`config.mk`:
```
export PLATFORM = ihp-sg13g2
export DESIGN_NAME = mem_write_monitor
export DESIGN_NICKNAME = d
export VERILOG_FILES = /design/src/rtl/mem_write_monitor_pkg.sv /design/src/rtl/mwm_table.sv /design/src/rtl/mem_write_monitor.sv
export SDC_FILE = /design/constraint.sdc
export NUM_CORES = 1
export LEC_CHECK = 0
export BUFFER_PORTS_ARGS = -buffer_cell sg13g2_buf_2
export CAP_MARGIN = 40
export CORE_ASPECT_RATIO = 1.1
export CORE_UTILIZATION = 50
export DETAILED_ROUTE_END_ITERATION = 16
export PLACE_DENSITY_LB_ADDON = 0.12
export SLEW_MARGIN = 20
export SYNTH_ARGS = -nofsm -noshare
export SYNTH_HDL_FRONTEND = slang
export SYNTH_SLANG_ARGS = --single-unit
```
`constraint.sdc`:
```
create_clock -name clk -period 2.4 [get_ports clk]
set_input_delay 0.48 -clock clk [delete_from_list [all_inputs] [get_ports clk]]
set_output_delay 0.48 -clock clk [all_outputs]
set_load 0.005 [all_outputs]
```
`src/rtl/mem_write_monitor_pkg.sv`:
```
// Shared types for the data-memory write monitor: FSM state and failure codes.
// The optional logging in the top module is controlled by MEM_WRITE_MONITOR_LOG_EN.
package mem_write_monitor_pkg;

    typedef enum logic [1:0] {
        IDLE = 2'd0,
        RUN  = 2'd1,
        PASS = 2'd2,
        FAIL = 2'd3
    } mwm_state_t;

    typedef enum logic [1:0] {
        NONE       = 2'b00,
        WRONG_DATA = 2'b01,
        TIMEOUT    = 2'b10
    } mwm_fail_t;

    // An index needs at least one bit, even for a single-entry table.
    function automatic int idx_w(input int depth);
        return (depth > 1) ? $clog2(depth) : 1;
    endfunction

endpackage

```
`src/rtl/mwm_table.sv`:
```
// Expected-store register file with one write port and per-entry compares
// against the monitored store address/data.
module mwm_table
    import mem_write_monitor_pkg::*;
#(
    parameter  int N     = 32,
    parameter  int A     = 32,
    parameter  int DEPTH = 4,
    localparam int IW    = idx_w(DEPTH)
) (
    input  logic             clk,
    input  logic             reset,
    input  logic             we,
    input  logic [IW-1:0]    idx,
    input  logic [A-1:0]     addr,
    input  logic [N-1:0]     data,
    input  logic             valid_in,
    input  logic [A-1:0]     mon_addr,
    input  logic [N-1:0]     mon_data,
    output logic [DEPTH-1:0] valid,
    output logic [DEPTH-1:0] addr_match,
    output logic [DEPTH-1:0] data_match
);

    logic [A-1:0] addr_q [DEPTH];
    logic [N-1:0] data_q [DEPTH];

    always_ff @(posedge clk or negedge reset) begin
        if (!reset) begin
            valid <= '0;
        end else if (we && (int'(idx) < DEPTH)) begin
            valid[idx] <= valid_in;
        end
    end

    // NOTE: the address/data storage is deliberately not reset; the valid bits alone decide whether an entry is used.
    always_ff @(posedge clk) begin
        if (we && (int'(idx) < DEPTH)) begin
            addr_q[idx] <= addr;
            data_q[idx] <= data;
        end
    end

    // Address match is qualified by valid so callers never see stale entries.
    always_comb begin
        for (int i = 0; i < DEPTH; i++) begin
            addr_match[i] = valid[i] && (addr_q[i] == mon_addr);
            data_match[i] = (data_q[i] == mon_data);
        end
    end

endmodule

```
`src/rtl/mem_write_monitor.sv`:
```
// Self-check engine for the data-memory write port: ordered/unordered matching, pass/fail/timeout.
// Define MEM_WRITE_MONITOR_LOG_EN to get simulation-only $display logging of hits and results.
module mem_write_monitor
    import mem_write_monitor_pkg::*;
#(
    parameter  int N     = 32,
    parameter  int A     = 32,
    parameter  int DEPTH = 4,
    parameter  int TW    = 16,
    localparam int IW    = idx_w(DEPTH)
) (
    input  logic             clk,
    input  logic             reset,
    input  logic             cfg_we,
    input  logic [IW-1:0]    cfg_idx,
    input  logic [A-1:0]     cfg_addr,
    input  logic [N-1:0]     cfg_data,
    input  logic             cfg_valid,
    input  logic             ordered,
    input  logic [TW-1:0]    timeout_limit,
    input  logic             start,
    input  logic             memwrite,
    input  logic [A-1:0]     dataadr,
    input  logic [N-1:0]     writedata,
    output logic             busy,
    output logic             pass,
    output logic             fail,
    output logic [1:0]       fail_code,
    output logic [DEPTH-1:0] hit_mask,
    output logic [IW-1:0]    fail_idx
);

    mwm_state_t       state;
    logic             ordered_q;
    logic [TW-1:0]    limit_q;
    logic [TW-1:0]    count;
    logic [TW-1:0]    count_next;
    logic [IW:0]      ptr;
    logic [IW:0]      ptr_next;
    logic [DEPTH-1:0] valid;
    logic [DEPTH-1:0] addr_match;
    logic [DEPTH-1:0] data_match;
    logic [DEPTH-1:0] hit_next;
    logic [IW-1:0]    cur_idx;
    logic             cur_found;
    logic             store;
    logic             wrong;
    logic             covered;
    logic             timed_out;

    mwm_table #(.N(N), .A(A), .DEPTH(DEPTH)) u_table (
        .clk        (clk),
        .reset      (reset),
        .we         (cfg_we && (state == IDLE)),
        .idx        (cfg_idx),
        .addr       (cfg_addr),
        .data       (cfg_data),
        .valid_in   (cfg_valid),
        .mon_addr   (dataadr),
        .mon_data   (writedata),
        .valid      (valid),
        .addr_match (addr_match),
        .data_match (data_match)
    );

    // First valid entry at or beyond the order pointer.
    always_comb begin
        cur_found = 1'b0;
        cur_idx   = '0;
        for (int i = DEPTH - 1; i >= 0; i--) begin
            if (valid[i] && (i >= int'(ptr))) begin
                cur_found = 1'b1;
                cur_idx   = IW'(i);
            end
        end
    end

    // NOTE: every output of this block gets a default first, so no path can infer a latch.
    always_comb begin
        store    = (state == RUN) && memwrite;
        hit_next = hit_mask;
        ptr_next = ptr;
        wrong    = 1'b0;
        if (store) begin
            if (ordered_q) begin
                if (cur_found && addr_match[cur_idx]) begin
                    if (data_match[cur_idx]) begin
                        hit_next[cur_idx] = 1'b1;
                        ptr_next          = {1'b0, cur_idx} + 1'b1;
                    end else begin
                        wrong = 1'b1;
                    end
                end
            end else begin
                for (int i = 0; i < DEPTH; i++) begin
                    if (addr_match[i]) hit_next[i] = data_match[i];
                end
            end
        end
        covered    = ((hit_next & valid) == valid);
        count_next = (count == '1) ? count : count + 1'b1;
        timed_out  = (limit_q != '0) && (count_next == limit_q);
    end

    // NOTE: all state here uses non-blocking assignment so every branch sees pre-edge values.
    always_ff @(posedge clk or negedge reset) begin
        if (!reset) begin
            state     <= IDLE;
            ordered_q <= 1'b0;
            limit_q   <= '0;
            count     <= '0;
            ptr       <= '0;
            hit_mask  <= '0;
            busy      <= 1'b0;
            pass      <= 1'b0;
            fail      <= 1'b0;
            fail_code <= NONE;
            fail_idx  <= '0;
        end else begin
            case (state)
                IDLE, PASS, FAIL: begin
                    if (start) begin
                        state     <= RUN;
                        ordered_q <= ordered;
                        limit_q   <= timeout_limit;
                        count     <= '0;
                        ptr       <= '0;
                        hit_mask  <= '0;
                        busy      <= 1'b1;
                        pass      <= 1'b0;
                        fail      <= 1'b0;
                        fail_code <= NONE;
                        fail_idx  <= '0;
                    end
                end
                RUN: begin
                    count    <= count_next;
                    ptr      <= ptr_next;
                    hit_mask <= hit_next;
                    if (covered) begin
                        state <= PASS;
                        busy  <= 1'b0;
                        pass  <= 1'b1;
                    end else if (wrong) begin
                        state     <= FAIL;
                        busy      <= 1'b0;
                        fail      <= 1'b1;
                        fail_code <= WRONG_DATA;
                        fail_idx  <= cur_idx;
                    end else if (timed_out) begin
                        state     <= FAIL;
                        busy      <= 1'b0;
                        fail      <= 1'b1;
                        fail_code <= TIMEOUT;
                    end
                end
                default: state <= IDLE;
            endcase
        end
    end

`ifdef MEM_WRITE_MONITOR_LOG_EN
    always @(posedge clk) begin
        if (reset && (state == RUN)) begin
            for (int i = 0; i < DEPTH; i++) begin
                if (hit_next[i] && !hit_mask[i])
                    $display("%0t mwm: hit idx=%0d addr=%h data=%h", $time, i, dataadr, writedata);
            end
            if (covered)
                $display("%0t mwm: pass", $time);
            else if (wrong)
                $display("%0t mwm: fail code=01 idx=%0d addr=%h data=%h", $time, cur_idx, dataadr, writedata);
            else if (timed_out)
                $display("%0t mwm: fail code=10 idx=%0d addr=%h data=%h", $time, cur_idx, dataadr, writedata);
        end
    end
`endif

endmodule

```
* Word-level counts from Yosys, hierarchy flattened
Memories as Yosys holds them, arrays and structs flattened.
Cells that the tools add are included.
** Word-level totals
- Flip-flop bits (word level) :: 53
- RAM bits :: 256
- Input port bits :: 153
- Output and inout port bits :: 11
- Word-level logic and storage cells :: 140
- Memories kept :: 2
** Memory list
- u_table.addr_q :: words 4, bits a word 32, read ports 4, clocked after memory_dff 0, wr ports 1, line mwm_table.sv:25 : logic [A-1:0] addr_q [DEPTH];
- u_table.data_q :: words 4, bits a word 32, read ports 4, clocked after memory_dff 0, wr ports 1, line mwm_table.sv:26 : logic [N-1:0] data_q [DEPTH];
** Cells by class
- $add $sub $neg :: 2
- Magnitude comparators :: 8
- Equal/unequal tests :: 24
- Muxes and demuxes :: 67
- Bitwise logic cells :: 2
- Reductions and logical operators :: 23
** Operator list (count)
- $eq A32 B32 Y1 :: 8
- $mux W16 :: 2
- $pmux W16 S2 :: 1
- $mux W2 :: 14
- $mux W1 :: 27
- $mux W4 :: 5
- $add A16 B1 Y16 const B :: 1
- $eq A16 B16 Y1 :: 1
- $eq A16 B16 Y1 const B :: 1
- $reduce_bool A16 Y1 :: 1
- $mux W3 :: 5
- $logic_and A1 B1 Y1 :: 14
- $ne A2 B2 Y1 const B :: 6
- $pmux W2 S2 :: 3
- $pmux W4 S2 :: 1
- $ge A1 B3 Y1 const A :: 2
- $ge A2 B3 Y1 const A :: 2
- $lt A2 B3 Y1 const B :: 2
- $pmux W1 S2 :: 3
- $pmux W3 S2 :: 1
- $reduce_and A2 Y1 :: 3
- $reduce_and A3 Y1 :: 2
- $reduce_and A5 Y1 :: 1
- $and A4 B4 Y4 :: 1
- 14 further kinds :: 19

* Longest topological paths before layout
Gate-level depths: netlist of the first run.
- Depth in word-level cells :: 19
- Gate-level depth with buffers :: 13
- Mapped depth without buffers :: 9

* Modules after synthesis
From an unflattened synthesis of the first run, not the netlist that was laid out.
** Unflattened totals
- Cells, all modules :: 1417
- Area, all modules :: 30035.2 sq um
** Modules (own cells, without submodules)
- mwm_table :: times used 1, cells each 976, area an instance 23569.1 sq um, sequential area each 12737.1 sq um
- mem_write_monitor :: times used 1, cells each 441, area an instance 6466.2 sq um, sequential area each 2400.5 sq um

* Worst setup path after synthesis of the first run
Ideal clock, no wire load.
- Kind :: input to register
- Start :: input dataadr[14]
- End :: register fail_code[0]
- Library setup time :: 0.138 ns
- Arrival :: 1.872 ns
- Required time :: 2.262 ns
- Slack :: 0.390 ns
- Stages :: 11
- Path buffers :: 2
- Cell sequence :: buf_8 -> xor2_1 -> or4_1 -> nor4_2 -> nand3_1 -> or4_1 -> a22oi_1 -> nand4_1 -> buf_4 -> and2_1 -> a221oi_1
** On the way
- Word-level cells in the longest chain between the ends :: 12
- Elaborated cells on any way between the ends :: 29
- Those cells by class :: eq/ne (7); mux (15); bitwise (1); reduce/logical (6)
** Ends and longest elaborated chain
- from (decl) :: line mem_write_monitor.sv:23 : input logic [A-1:0] dataadr,
- $eq A32 B32 Y1 :: line mwm_table.sv:47 : addr_match[i] = valid[i] && (addr_q[i] == mon_addr);
- $logic_and A1 B1 Y1 :: line mwm_table.sv:47
- $bmux W1 S2 :: line mem_write_monitor.sv:86 : if (cur_found && addr_match[cur_idx]) begin
- $mux W1 (implied by the code) :: line mem_write_monitor.sv:86
- $logic_and A1 B1 Y1 :: line mem_write_monitor.sv:86
- $mux W4 :: line mem_write_monitor.sv:86
- $mux W4 :: line mem_write_monitor.sv:85 : if (ordered_q) begin
- $mux W4 :: line mem_write_monitor.sv:84 : if (store) begin
- $and A4 B4 Y4 :: line mem_write_monitor.sv:100 : covered = ((hit_next & valid) == valid);
- $eq A4 B4 Y1 :: line mem_write_monitor.sv:100
- $ne A2 B2 Y1 (no source line)
- $reduce_and A3 Y1 (no source line)
- to (signal assigned) :: line mem_write_monitor.sv:117 : fail_code <= NONE;
- to (signal assigned) :: line mem_write_monitor.sv:132 : fail_code <= NONE;
- to (signal assigned) :: line mem_write_monitor.sv:148 : fail_code <= WRONG_DATA;
- to (decl) :: line mem_write_monitor.sv:28 : output logic [1:0] fail_code,
Parallel ways exist; a longest one is shown, timed or not. The select of a mux whose other input is x is not followed.
A chain may end at the register's enable or synchronous reset.

* Worst setup path in the final report of the first run
- Start :: register count[3]
- End :: register state[1]
** On the way
- Word-level cells in the longest chain between the ends :: 6
- Elaborated cells on any way between the ends :: 7
- Those cells by class :: add/sub (1); eq/ne (3); mux (1); reduce/logical (2)
** Ends and longest elaborated chain
- from (decl) :: line mem_write_monitor.sv:36 : logic [TW-1:0] count;
- from (signal assigned) :: line mem_write_monitor.sv:137 : count <= count_next;
- $add A16 B1 Y16 or $eq A16 B16 Y1 (tied branches) :: line mem_write_monitor.sv:101 : count_next = (count == '1) ? count : count + 1'b1;
- $mux W16 (*) :: line mem_write_monitor.sv:101
- $eq A16 B16 Y1 (*) :: line mem_write_monitor.sv:102 : timed_out = (limit_q != '0) && (count_next == limit_q);
- $logic_and A1 B1 Y1 (*) :: line mem_write_monitor.sv:102
- $ne A4 B4 Y1 (no source line) (*)
- $reduce_and A2 Y1 (no source line) (*)
- to (signal assigned) :: line mem_write_monitor.sv:108 : state <= IDLE;
- to (signal assigned) :: line mem_write_monitor.sv:123 : state <= RUN;
- to (signal assigned) :: line mem_write_monitor.sv:141 : state <= PASS;
- to (decl) :: line mem_write_monitor.sv:33 : mwm_state_t state;
Every way passes the cells marked *; elsewhere a longest branch is shown, timed or not.

==> metrics.txt, run 1 <==
# TYPE chip_impl_metric gauge
chip_impl_info{name="status",value="complete, no violations"} 1
chip_impl_metric{name="initial_antenna_violation_count",unit=""} 0
chip_impl_metric{name="metal4RoutedLength",unit="µm"} 1960
chip_impl_metric{name="postCtsHoldBufs",unit=""} 0
chip_impl_metric{name="tap-cell-count",unit=""} 0
chip_impl_metric{name="max_slew.worst_pin.slew",unit="ns"} 0.428
chip_impl_metric{name="ctsResizeCount",unit=""} 0
chip_impl_metric{name="dp_hpwl",unit="µm"} 51800
chip_impl_metric{name="wl_per_cell",unit="µm"} 34.0
chip_impl_metric{name="power.ir.vdd_worst",unit="mV"} 5.92
chip_impl_metric{name="grt_overflow_total",unit=""} 0
chip_impl_metric{name="route.antenna.remaining_nets",unit=""} 0
chip_impl_info{name="cp-end-kind",value="flip-flop"} 1
chip_impl_info{name="reg2reg_end",value="state[1]"} 1
chip_impl_metric{name="synth_area_per_cell",unit="µm²"} 20.7
chip_impl_info{name="main_synth_ff_type",value="dfrbpq_1"} 1
chip_impl_metric{name="first_iter_violations",unit=""} 647
chip_impl_info{name="timing.critical_path.slowest_stage_cell",value="nor4_1"} 1
chip_impl_metric{name="worstSkewPairLatency",unit="ns"} 0.32
chip_impl_metric{name="final_net_count",unit=""} 2025
chip_impl_metric{name="synth_area",unit="µm²"} 30400
chip_impl_metric{name="worst_slew_margin_rel",unit="%"} 82.9
chip_impl_metric{name="dr_total_vias",unit=""} 11400
chip_impl_info{name="synth.area.top_cells",value="dfrbpq_1, mux2_1, xor2_1"} 1
chip_impl_info{name="hold_path_class",value="reg -> reg"} 1
chip_impl_info{name="grt_setup_unrepaired",value="false"} 1
chip_impl_info{name="reg2reg_from",value="count[3]"} 1
chip_impl_metric{name="cts.htree.levels",unit=""} 3
chip_impl_info{name="post_synth_most_frequent_cells",value="dfrbpq_1, mux2_1, xor2_1, buf_1, xnor2_1"} 1
chip_impl_metric{name="yosysWarnings",unit=""} 1
chip_impl_metric{name="unique_masters_post_synth",unit=""} 37
chip_impl_metric{name="cap_viol_max_count",unit=""} 0
chip_impl_metric{name="worst_path_depth",unit=""} 10
chip_impl_metric{name="initial_utilization",unit="%"} 50.4
chip_impl_metric{name="full_die_area",unit="µm²"} 79400
chip_impl_metric{name="first_global_vias",unit=""} 12100
chip_impl_metric{name="rrSetupSlack",unit="ns"} 0.28
chip_impl_info{name="crit_path_cell_trace",value="nand4_1 > buf_1 > nor4_1 > xnor2_1 > a22oi_1 > nand4_1 > nor4_2 > a21oi_2 > a21oi_2 > nand2b_1"} 1
chip_impl_metric{name="cts_buffers",unit=""} 48
chip_impl_metric{name="cts_clk_pin_slew_worst_paths",unit="ns"} 0.03
chip_impl_metric{name="crit_fanout",unit=""} 7
chip_impl_metric{name="insertedDiodeCount",unit=""} 0
chip_impl_metric{name="fp.dieH",unit="µm"} 294
chip_impl_metric{name="crit_buf_inv",unit=""} 1
chip_impl_metric{name="core.rowCount",unit=""} 68
chip_impl_info{name="post-synth-top-count-cell",value="dfrbpq_1"} 1
chip_impl_metric{name="final.min_clock_period",unit="ns"} 2.12
chip_impl_metric{name="drv_fanout",unit=""} 0
chip_impl_metric{name="number_of_sinks_on_the_clock_net",unit=""} 309
chip_impl_metric{name="wire_length_of_the_first_global_routing_pass",unit="µm"} 93600
chip_impl_info{name="cts_root_buf",value="buf_8"} 1
chip_impl_metric{name="clock-skew-final",unit="ns"} 0.0129
chip_impl_metric{name="post_cts.repair.setup_buffers",unit=""} 0
chip_impl_metric{name="gp_congestion",unit=""} 0.516
chip_impl_metric{name="timing_max_transition_violations_final",unit=""} 0
chip_impl_metric{name="numPortBuffers",unit=""} 163
chip_impl_metric{name="post_drt_via_cell_ratio",unit=""} 6.10
chip_impl_metric{name="core",unit="µm²"} 60300
chip_impl_metric{name="critical_path.max_stage_delay",unit="ns"} 0.38
chip_impl_metric{name="wl",unit="µm"} 63600
chip_impl_metric{name="layout-drive-gt1-share",unit="%"} 12.6
chip_impl_metric{name="cts.path.max_buffers",unit=""} 3
chip_impl_metric{name="fin_crit_sh",unit="%"} 88.4
chip_impl_metric{name="globalRouteTotalUtil",unit="%"} 10.5
chip_impl_metric{name="synth-seq-cells",unit=""} 309
chip_impl_metric{name="die_x",unit="µm"} 270
chip_impl_metric{name="metal3_wirelength",unit="µm"} 29200
chip_impl_metric{name="ff2ff_path_depth",unit=""} 10
chip_impl_metric{name="cp_data_required_time",unit="ns"} 2.60
chip_impl_info{name="path_delay_family",value="simple AND/OR/NAND/NOR gates"} 1
chip_impl_metric{name="synth_largest_type_area_fraction",unit="%"} 49.7
chip_impl_metric{name="seq_area_frac_synth",unit="%"} 49.7
chip_impl_info{name="post-synth-top-area-cell",value="dfrbpq_1"} 1
chip_impl_metric{name="wire_length_on_metal2",unit="µm"} 32400
chip_impl_metric{name="setup_viol",unit=""} 0
chip_impl_metric{name="report.power.total",unit="µW"} 19500
chip_impl_metric{name="pin_count_of_the_biggest_net_entering_global_routing",unit=""} 9
chip_impl_metric{name="critPathArrivalTime",unit="ns"} 2.32
chip_impl_info{name="critical_path_startpoint_category",value="flip-flop"} 1
chip_impl_metric{name="remaining_drc_errors",unit=""} 0
chip_impl_metric{name="floorplan.io_pins",unit=""} 164
chip_impl_metric{name="power.density_cell_area",unit="nW/µm²"} 561
chip_impl_info{name="worst_setup_path_startpoint",value="count[3]"} 1
chip_impl_metric{name="synthCells",unit=""} 1473
chip_impl_metric{name="static-leakage-power",unit="µW"} 1.81
chip_impl_metric{name="hold_viol",unit=""} 0
chip_impl_metric{name="fin_tns_setup",unit="ns"} 0
chip_impl_info{name="setup.worst_path.end",value="state[1]"} 1
chip_impl_info{name="worstSetupPathType",value="reg -> reg"} 1
chip_impl_metric{name="fmaxAchievable",unit="MHz"} 471
chip_impl_metric{name="synthToLayoutAreaGrowth",unit="%"} 14.1
chip_impl_info{name="tritoncts",value="built"} 1
chip_impl_metric{name="drt-pass1-iter-count",unit=""} 5
==> cell usage in the layout, fill, tap and decap left out, types with 8 or more instances in the layout <==
cell      Yosys  layout
or4_1        11      11
nor3_1       19      19
o21ai_1      36      36
mux2_1      277     277
xnor2_1      90      90
nor2b_1      17      17
nor2_1       35      35
buf_1        96      76
a221oi_1     14      14
buf_16        1      40
nand4_1      59      59
tiehi         1     256
nand2_1      41      41
buf_8        28      10
xor2_1      183     183
and3_1        8       8
buf_2        18     173
nand2b_1     17      17
nand3_1      24      24
and2_1       20      20
a21o_1        8       8
nor4_1       58      58
a21oi_1      28      28
dfrbpq_1    309     309
inv_1        22      22
==> registers in the layout, indices dropped and copies added, names as in the netlist <==
| register | count |
|---|---|
| limit_q | 16 |
| fail | 1 |
| u_table.addr_q | 128 |
| busy | 1 |
| fail_idx | 2 |
| ptr | 3 |
| fail_code | 2 |
| pass | 1 |
| hit_mask | 4 |
| u_table.data_q | 128 |
| ordered_q | 1 |
| u_table.valid | 4 |
| state | 2 |
| count | 16 |
==> final cells by class <==
cell class	count	area, µm²
Fill cell	3154	25600
Sequential cell	309	15100
Multi-Input combinational cell	985	13400
Timing Repair Buffer	250	2140
Clock buffer	50	2050
Tie cell	256	1860
Inverter	22	120
==> worst min path at each step <==
stage                            startpoint  cells past startpoint          end  slack (ns)
after floorplan                        fail                      2         fail        0.27
after global placement                 busy                      2         busy        0.28
after detailed placement               busy                      2         busy        0.28
after CTS                 timeout_limit[11]                      3  limit_q[11]        0.29
after global routing      timeout_limit[15]                      3  limit_q[15]        0.28
final                                  busy                      2         busy        0.29
==> kinds of logic (layout without fill, tap and decap cells) <==
logic type | count (synthesis) | count (layout) | share of synthesized area, %
compound gates | 95 | 95 | 3.25
xor+xnor | 273 | 273 | 13.0
buf+inv | 178 | 322 | 6.16
flops | 309 | 309 | 49.7
mux | 278 | 278 | 16.6
other cells | 1 | 256 | 0.0239
simple gates | 339 | 339 | 11.2
==> worst reg2reg max path: stages (launching register included) <==
cell and delay [ns]:
dfrbpq_1 0.25, nand4_1 0.25, buf_1 0.20, nor4_1 0.38, xnor2_1 0.13, a22oi_1 0.10
nand4_1 0.13, nor4_2 0.26, a21oi_2 0.13, a21oi_2 0.10, nand2b_1 0.08
==> per-layer routing <==
metal   vias to the layer above  part of all wire (%)  global-route usage [%]
Metal1                     5899                     -                       -
Metal2                     5274                    51                    25.2
Metal3                      244                    46                    17.3
Metal4                        7                   3.1                   0.299
Metal5                        -                  0.10                       0
==> power by group <==
group	total (µW)	internal, µW	switching [µW]
Sequential	11000	9970	1030
Combinational	4250	2230	2020
Clock	4230	2720	1510
==> stage by stage <==
step	hold WS (ns)	util (%)	setup WS [ns]	std cells	instance area, µm²
after floorplan	0.270	-	0.390	1728	32300
after global placement	0.282	54.1	0.0633	1822	32700
after detailed placement	0.285	54.1	0.0455	1822	32700
after CTS	0.293	57.5	0.249	1872	34700
after global routing	0.283	57.5	0.0587	1872	34700
final	0.292	57.5	0.277	1872	34700
(Power assumes the default switching activity.)
==> run 2: changes to the inputs <==
CELL_PAD_IN_SITES_DETAIL_PLACEMENT = 1   (was default)
CELL_PAD_IN_SITES_GLOBAL_PLACEMENT = 1   (was default)
==> metrics.txt, run 2 (synthesis gave the netlist of run 1 again) <==
# TYPE chip_impl_metric gauge
chip_impl_metric{name="timing_max_transition_violations_final",unit=""} 0
chip_impl_info{name="status",value="complete, no violations"} 1
chip_impl_metric{name="power.ir.vdd_worst",unit="mV"} 7.06
chip_impl_metric{name="insertedDiodeCount",unit=""} 0
chip_impl_metric{name="core",unit="µm²"} 60300
chip_impl_info{name="path_delay_family",value="simple AND/OR/NAND/NOR gates"} 1
chip_impl_metric{name="initial_utilization",unit="%"} 50.4
chip_impl_metric{name="drt-pass1-iter-count",unit=""} 5
chip_impl_metric{name="synthToLayoutAreaGrowth",unit="%"} 14.2
chip_impl_metric{name="worstSkewPairLatency",unit="ns"} 0.31
chip_impl_metric{name="layout-drive-gt1-share",unit="%"} 12.6
chip_impl_metric{name="wire_length_of_the_first_global_routing_pass",unit="µm"} 99300
chip_impl_info{name="hold_path_class",value="reg -> reg"} 1
chip_impl_metric{name="cap_viol_max_count",unit=""} 0
chip_impl_metric{name="fin_tns_setup",unit="ns"} 0
chip_impl_metric{name="dr_total_vias",unit=""} 11500
chip_impl_metric{name="clock-skew-final",unit="ns"} 0.00986
chip_impl_metric{name="globalRouteTotalUtil",unit="%"} 11.1
chip_impl_metric{name="worst_slew_margin_rel",unit="%"} 81.6
chip_impl_metric{name="cts.htree.levels",unit=""} 3
chip_impl_metric{name="wl_per_cell",unit="µm"} 35.9
chip_impl_metric{name="post_cts.repair.setup_buffers",unit=""} 0
chip_impl_info{name="largestRegisters",value="u_table.addr_q (128), u_table.data_q (128)"} 1
chip_impl_metric{name="cts_clk_pin_slew_worst_paths",unit="ns"} 0.03
chip_impl_metric{name="tap-cell-count",unit=""} 0
chip_impl_metric{name="route.antenna.remaining_nets",unit=""} 0
chip_impl_metric{name="max_slew.worst_pin.slew",unit="ns"} 0.463
chip_impl_metric{name="hold_viol",unit=""} 0
chip_impl_metric{name="final.min_clock_period",unit="ns"} 2.21
chip_impl_metric{name="grt_overflow_total",unit=""} 0
chip_impl_metric{name="post_dp_cell_area",unit="µm²"} 32700
chip_impl_metric{name="numPortBuffers",unit=""} 163
chip_impl_metric{name="fin_crit_sh",unit="%"} 92.1
chip_impl_metric{name="fp.dieH",unit="µm"} 294
chip_impl_metric{name="first_global_vias",unit=""} 12700
chip_impl_metric{name="drv_fanout",unit=""} 0
chip_impl_metric{name="static-leakage-power",unit="µW"} 1.66
chip_impl_metric{name="final_net_count",unit=""} 2029
chip_impl_metric{name="report.power.total",unit="µW"} 19600
chip_impl_metric{name="crit_fanout",unit=""} 6
chip_impl_info{name="worstSetupPathType",value="reg -> reg"} 1
chip_impl_metric{name="postCtsHoldBufs",unit=""} 0
chip_impl_metric{name="post_drt_via_cell_ratio",unit=""} 6.13
chip_impl_metric{name="initial_antenna_violation_count",unit=""} 0
chip_impl_info{name="critical_path_startpoint_category",value="flip-flop"} 1
chip_impl_metric{name="cts.path.max_buffers",unit=""} 3
chip_impl_info{name="cts_root_buf",value="buf_8"} 1
chip_impl_metric{name="gp_congestion",unit=""} 0.507
chip_impl_info{name="layout_commonest_cell",value="dfrbpq_1"} 1
chip_impl_info{name="cp-end-kind",value="flip-flop"} 1
chip_impl_metric{name="first_iter_violations",unit=""} 704
chip_impl_metric{name="core.rowCount",unit=""} 68
chip_impl_metric{name="crit_buf_inv",unit=""} 1
chip_impl_metric{name="ctsResizeCount",unit=""} 0
chip_impl_metric{name="dp_hpwl",unit="µm"} 54900
chip_impl_metric{name="die_x",unit="µm"} 270
chip_impl_metric{name="wl",unit="µm"} 67300
chip_impl_metric{name="cts_buffers",unit=""} 48
chip_impl_metric{name="cp_data_required_time",unit="ns"} 2.59
chip_impl_info{name="timing.critical_path.slowest_stage_cell",value="nand4_1"} 1
chip_impl_metric{name="critPathArrivalTime",unit="ns"} 2.40
chip_impl_info{name="tritoncts",value="built"} 1
chip_impl_info{name="grt_setup_unrepaired",value="false"} 1
chip_impl_metric{name="full_die_area",unit="µm²"} 79400
chip_impl_metric{name="remaining_drc_errors",unit=""} 0
chip_impl_metric{name="fmaxAchievable",unit="MHz"} 453
chip_impl_metric{name="setup_viol",unit=""} 0
chip_impl_metric{name="post-route-cell-area",unit="µm²"} 34700
chip_impl_metric{name="floorplan.io_pins",unit=""} 164
chip_impl_metric{name="pin_count_of_the_biggest_net_entering_global_routing",unit=""} 9
chip_impl_metric{name="finalCoreUtilization",unit="%"} 57.6
chip_impl_metric{name="power.density_cell_area",unit="nW/µm²"} 564
chip_impl_info{name="final_cell_mix",value="dfrbpq_1, mux2_1, tiehi"} 1
chip_impl_metric{name="number_of_sinks_on_the_clock_net",unit=""} 309
chip_impl_info{name="crit_path_cell_trace",value="nand4_1 > buf_1 > or4_1 > xnor2_1 > a22oi_1 > nand4_1 > nor4_2 > a21oi_2 > a21oi_2 > nand2b_1"} 1
chip_impl_metric{name="critical_path.max_stage_delay",unit="ns"} 0.33
## run 2: changes by cell type in the layout (fill, tap and decap cells not counted)
cell   delta
buf_1     +4
## run 2: worst reg2reg max path, stage by stage, from the launching register on
cell and delay [ns]:
dfrbpq_1 0.24, nand4_1 0.33, buf_1 0.22, or4_1 0.31
xnor2_1 0.13, a22oi_1 0.10, nand4_1 0.16, nor4_2 0.29
a21oi_2 0.13, a21oi_2 0.10, nand2b_1 0.09
## run 2: worst paths after layout
check                      startpoint         to  slack [ns]  depth (start not counted)
setup / recovery             count[3]   state[1]        0.19                         10
hold / removal                   busy       busy        0.31                          2
hold reg to reg                  busy       busy        0.31                          2
setup reg to reg             count[3]   state[1]        0.19                         10
min in group asynchronous       reset   count[6]        0.40                          1
max in group asynchronous       reset  count[13]        1.38                          4
## run 2: metal layers
layer,global-route usage [%],vias to the layer above,routed length [µm]
Metal5,0,-,120
Metal4,0.370,7,1600
Metal3,18.0,200,30200
Metal2,27.1,5382,35300
Metal1,-,5910,-
## run 2: metrics by stage
| step | worst slack (ns) | hold WS [ns] | instances |
|---|---|---|---|
| 2_1_floorplan | 0.390 | 0.270 | 1728 |
| 5_1_grt | 0.00604 | 0.284 | 1876 |
| 3_5_place_dp | -0.0170 | 0.307 | 1826 |
| 6_report | 0.190 | 0.307 | 1876 |
| 3_3_place_gp | -0.00525 | 0.311 | 1826 |
| 4_1_cts | 0.164 | 0.290 | 1876 |
## run 2: final cells by class
class                           instances  area (µm²)
Timing Repair Buffer                  254        2160
Inverter                               22         120
Multi-Input combinational cell        985       13400
Fill cell                            3670       25600
Sequential cell                       309       15100
Clock buffer                           50        2050
Tie cell                              256        1860
## run 2: power breakdown
part	internal (µW)	total (µW)	switching (µW)
Clock	2720	4250	1530
Combinational	2230	4320	2090
Sequential	9970	11000	1070
Total	14900	19600	4680
==> run 3: changes to the inputs <==
CORE_MARGIN = 35   (was default)
clock period = 2.8 ns   (was 2.4 ns; I/O delays follow)
==> metrics.txt, run 3 (synthesis gave the netlist of run 1 again) <==
# TYPE chip_impl_metric gauge
chip_impl_info{name="status",value="complete, no violations"} 1
chip_impl_info{name="layout_commonest_cell",value="dfrbpq_1"} 1
chip_impl_info{name="reg2reg_from",value="count[3]"} 1
chip_impl_metric{name="initial_antenna_violation_count",unit=""} 0
chip_impl_metric{name="power.ir.vdd_worst",unit="mV"} 6.32
chip_impl_metric{name="placed_cells_incl_taps",unit=""} 1809
chip_impl_info{name="largestRegisters",value="u_table.addr_q (128), u_table.data_q (128)"} 1
chip_impl_info{name="tritoncts",value="built"} 1
chip_impl_metric{name="report.power.total",unit="µW"} 16800
chip_impl_metric{name="wl",unit="µm"} 70100
chip_impl_info{name="cts_root_buf",value="buf_8"} 1
chip_impl_metric{name="number_of_cells_on_the_worst_hold_path",unit=""} 2
chip_impl_info{name="worstSetupPathType",value="reg -> reg"} 1
chip_impl_info{name="crit_path_cell_trace",value="nand4_1 > buf_1 > nor4_1 > xnor2_1 > a22oi_1 > nand4_1 > nor4_2 > a21oi_2 > a21oi_2 > nand2b_1"} 1
chip_impl_metric{name="clock-skew-final",unit="ns"} 0.00867
chip_impl_metric{name="crit_fanout",unit=""} 6
chip_impl_metric{name="crit_buf_inv",unit=""} 1
chip_impl_metric{name="fmaxAchievable",unit="MHz"} 417
chip_impl_metric{name="drv_fanout",unit=""} 0
chip_impl_metric{name="cap_viol_max_count",unit=""} 0
chip_impl_info{name="hold_path_class",value="reg -> reg"} 1
chip_impl_metric{name="postCtsHoldBufs",unit=""} 0
chip_impl_metric{name="hold_viol",unit=""} 0
chip_impl_metric{name="static-leakage-power",unit="µW"} 1.61
chip_impl_metric{name="gp_congestion",unit=""} 0.538
chip_impl_info{name="path_delay_family",value="simple AND/OR/NAND/NOR gates"} 1
chip_impl_info{name="cp-end-kind",value="flip-flop"} 1
chip_impl_metric{name="ff2ff_path_depth",unit=""} 10
chip_impl_metric{name="timing_max_transition_violations_final",unit=""} 0
chip_impl_metric{name="max_slew.worst_pin.slew",unit="ns"} 0.475
chip_impl_metric{name="ctsResizeCount",unit=""} 0
chip_impl_metric{name="wire_length_of_the_first_global_routing_pass",unit="µm"} 101000
chip_impl_metric{name="worst_slew_margin_rel",unit="%"} 81.0
chip_impl_metric{name="fp.dieH",unit="µm"} 329
chip_impl_metric{name="post_drt_via_cell_ratio",unit=""} 6.13
chip_impl_metric{name="full_die_area",unit="µm²"} 100000
chip_impl_metric{name="pin_count_of_the_biggest_net_entering_global_routing",unit=""} 9
chip_impl_metric{name="dp_hpwl",unit="µm"} 57700
chip_impl_metric{name="post_cts.repair.setup_buffers",unit=""} 0
chip_impl_metric{name="fin_crit_sh",unit="%"} 85.6
chip_impl_metric{name="synthToLayoutAreaGrowth",unit="%"} 13.8
chip_impl_metric{name="remaining_drc_errors",unit=""} 0
chip_impl_metric{name="globalRouteTotalUtil",unit="%"} 8.94
chip_impl_metric{name="number_of_sinks_on_the_clock_net",unit=""} 309
chip_impl_metric{name="first_global_vias",unit=""} 12600
chip_impl_metric{name="cts.htree.levels",unit=""} 3
chip_impl_metric{name="final.min_clock_period",unit="ns"} 2.40
chip_impl_info{name="worst_setup_path_startpoint",value="count[3]"} 1
chip_impl_metric{name="power.density_cell_area",unit="nW/µm²"} 485
chip_impl_metric{name="drt-pass1-iter-count",unit=""} 4
chip_impl_metric{name="cts_buffers",unit=""} 48
chip_impl_metric{name="route.antenna.remaining_nets",unit=""} 0
chip_impl_info{name="critical_path_startpoint_category",value="flip-flop"} 1
chip_impl_info{name="final_cell_mix",value="dfrbpq_1, mux2_1, tiehi"} 1
chip_impl_metric{name="core.rowCount",unit=""} 67
chip_impl_info{name="reg2reg_end",value="state[1]"} 1
chip_impl_metric{name="critPathArrivalTime",unit="ns"} 2.59
chip_impl_info{name="worstHoldEndpoint",value="fail"} 1
chip_impl_metric{name="rrSetupSlack",unit="ns"} 0.40
chip_impl_metric{name="cts_clk_pin_slew_worst_paths",unit="ns"} 0.03
chip_impl_metric{name="core",unit="µm²"} 59400
chip_impl_metric{name="holdWs",unit="ns"} 0.300
chip_impl_metric{name="fin_tns_setup",unit="ns"} 0
chip_impl_metric{name="critical_path.max_stage_delay",unit="ns"} 0.42
chip_impl_metric{name="final_cell_count_no_fill",unit=""} 1859
chip_impl_info{name="timing.critical_path.slowest_stage_cell",value="nand4_1"} 1
chip_impl_metric{name="die_x",unit="µm"} 305
chip_impl_metric{name="tap-cell-count",unit=""} 0
chip_impl_info{name="worstHoldStart",value="fail"} 1
chip_impl_metric{name="cp_data_required_time",unit="ns"} 2.99
chip_impl_metric{name="cts.path.max_buffers",unit=""} 3
chip_impl_metric{name="post_dp_cell_area",unit="µm²"} 32600
chip_impl_info{name="gr-max-usage-layer",value="Metal2"} 1
chip_impl_metric{name="first_iter_violations",unit=""} 505
chip_impl_metric{name="numPortBuffers",unit=""} 163
chip_impl_metric{name="insertedDiodeCount",unit=""} 0
chip_impl_metric{name="n_fill_cell",unit=""} 3590
chip_impl_metric{name="globalRoutemetal4Util",unit="%"} 0.185
chip_impl_metric{name="grt_use_metal3",unit="%"} 14.9
chip_impl_metric{name="dr_total_vias",unit=""} 11400
chip_impl_metric{name="worst_path_depth",unit=""} 10
chip_impl_metric{name="initial_utilization",unit="%"} 51.2
chip_impl_metric{name="layout-drive-gt1-share",unit="%"} 12.4
chip_impl_info{name="grt_setup_unrepaired",value="false"} 1
chip_impl_metric{name="setup_viol",unit=""} 0
chip_impl_metric{name="wl_per_cell",unit="µm"} 37.7
chip_impl_metric{name="floorplan.io_pins",unit=""} 164
chip_impl_metric{name="worstSkewPairLatency",unit="ns"} 0.31
chip_impl_metric{name="grt_use_metal2",unit="%"} 21.3
chip_impl_metric{name="post-route-cell-area",unit="µm²"} 34600
chip_impl_metric{name="grt_overflow_total",unit=""} 0
chip_impl_metric{name="final_net_count",unit=""} 2012
==> run 3: cell types whose count changed in the layout (fill, tap and decap cells not counted) <==
cell	delta
buf_8	+1
buf_1	-12
buf_2	-6
==> run 3: layout make-up <==
type                    instances  area (µm²)  share of cell area, %
multi-input cells             985       13400                   38.7
clock buffers                  50        2050                   5.92
tie cells                     256        1860                   5.37
flip-flops and latches        309       15100                   43.7
repair buffers                237        2050                   5.91
inverters                      22         120                  0.346
==> run 3: routing by layer <==
layer	vias to the layer above	part of all wire (%)	wire [µm]
Metal1	5861	-	-
Metal2	5355	52	36800
Metal3	175	46	32000
Metal4	2	1.8	1270
Metal5	-	0.044	31
==> run 3: worst max path at each step <==
| stage | end | slack [ns] |
|---|---|---|
| floorplan | fail_code[0] | 0.71 |
| global placement | fail_code[0] | 0.13 |
| detailed placement | fail_code[0] | 0.13 |
| CTS | state[1] | 0.45 |
| global route | fail_code[1] | 0.27 |
| finish | state[1] | 0.40 |
==> run 3: where the power goes <==
group | switching, µW | internal [µW]
combinational | 1770 | 1900
clock | 1310 | 2330
sequential | 928 | 8550
==> run 3: metrics by stage <==
stage	util, %	setup WS [ns]
4_1_cts	58.2	0.448
3_3_place_gp	54.8	0.131
2_1_floorplan	-	0.710
5_1_grt	58.2	0.265
3_5_place_dp	54.8	0.135
6_report	58.2	0.402
==> run 3: worst reg2reg max path, stage by stage, from the launching register on <==
cell and delay (ns):
dfrbpq_1 0.24, nand4_1 0.42, buf_1 0.20, nor4_1 0.42, xnor2_1 0.14, a22oi_1 0.11
nand4_1 0.15, nor4_2 0.29, a21oi_2 0.13, a21oi_2 0.10, nand2b_1 0.08
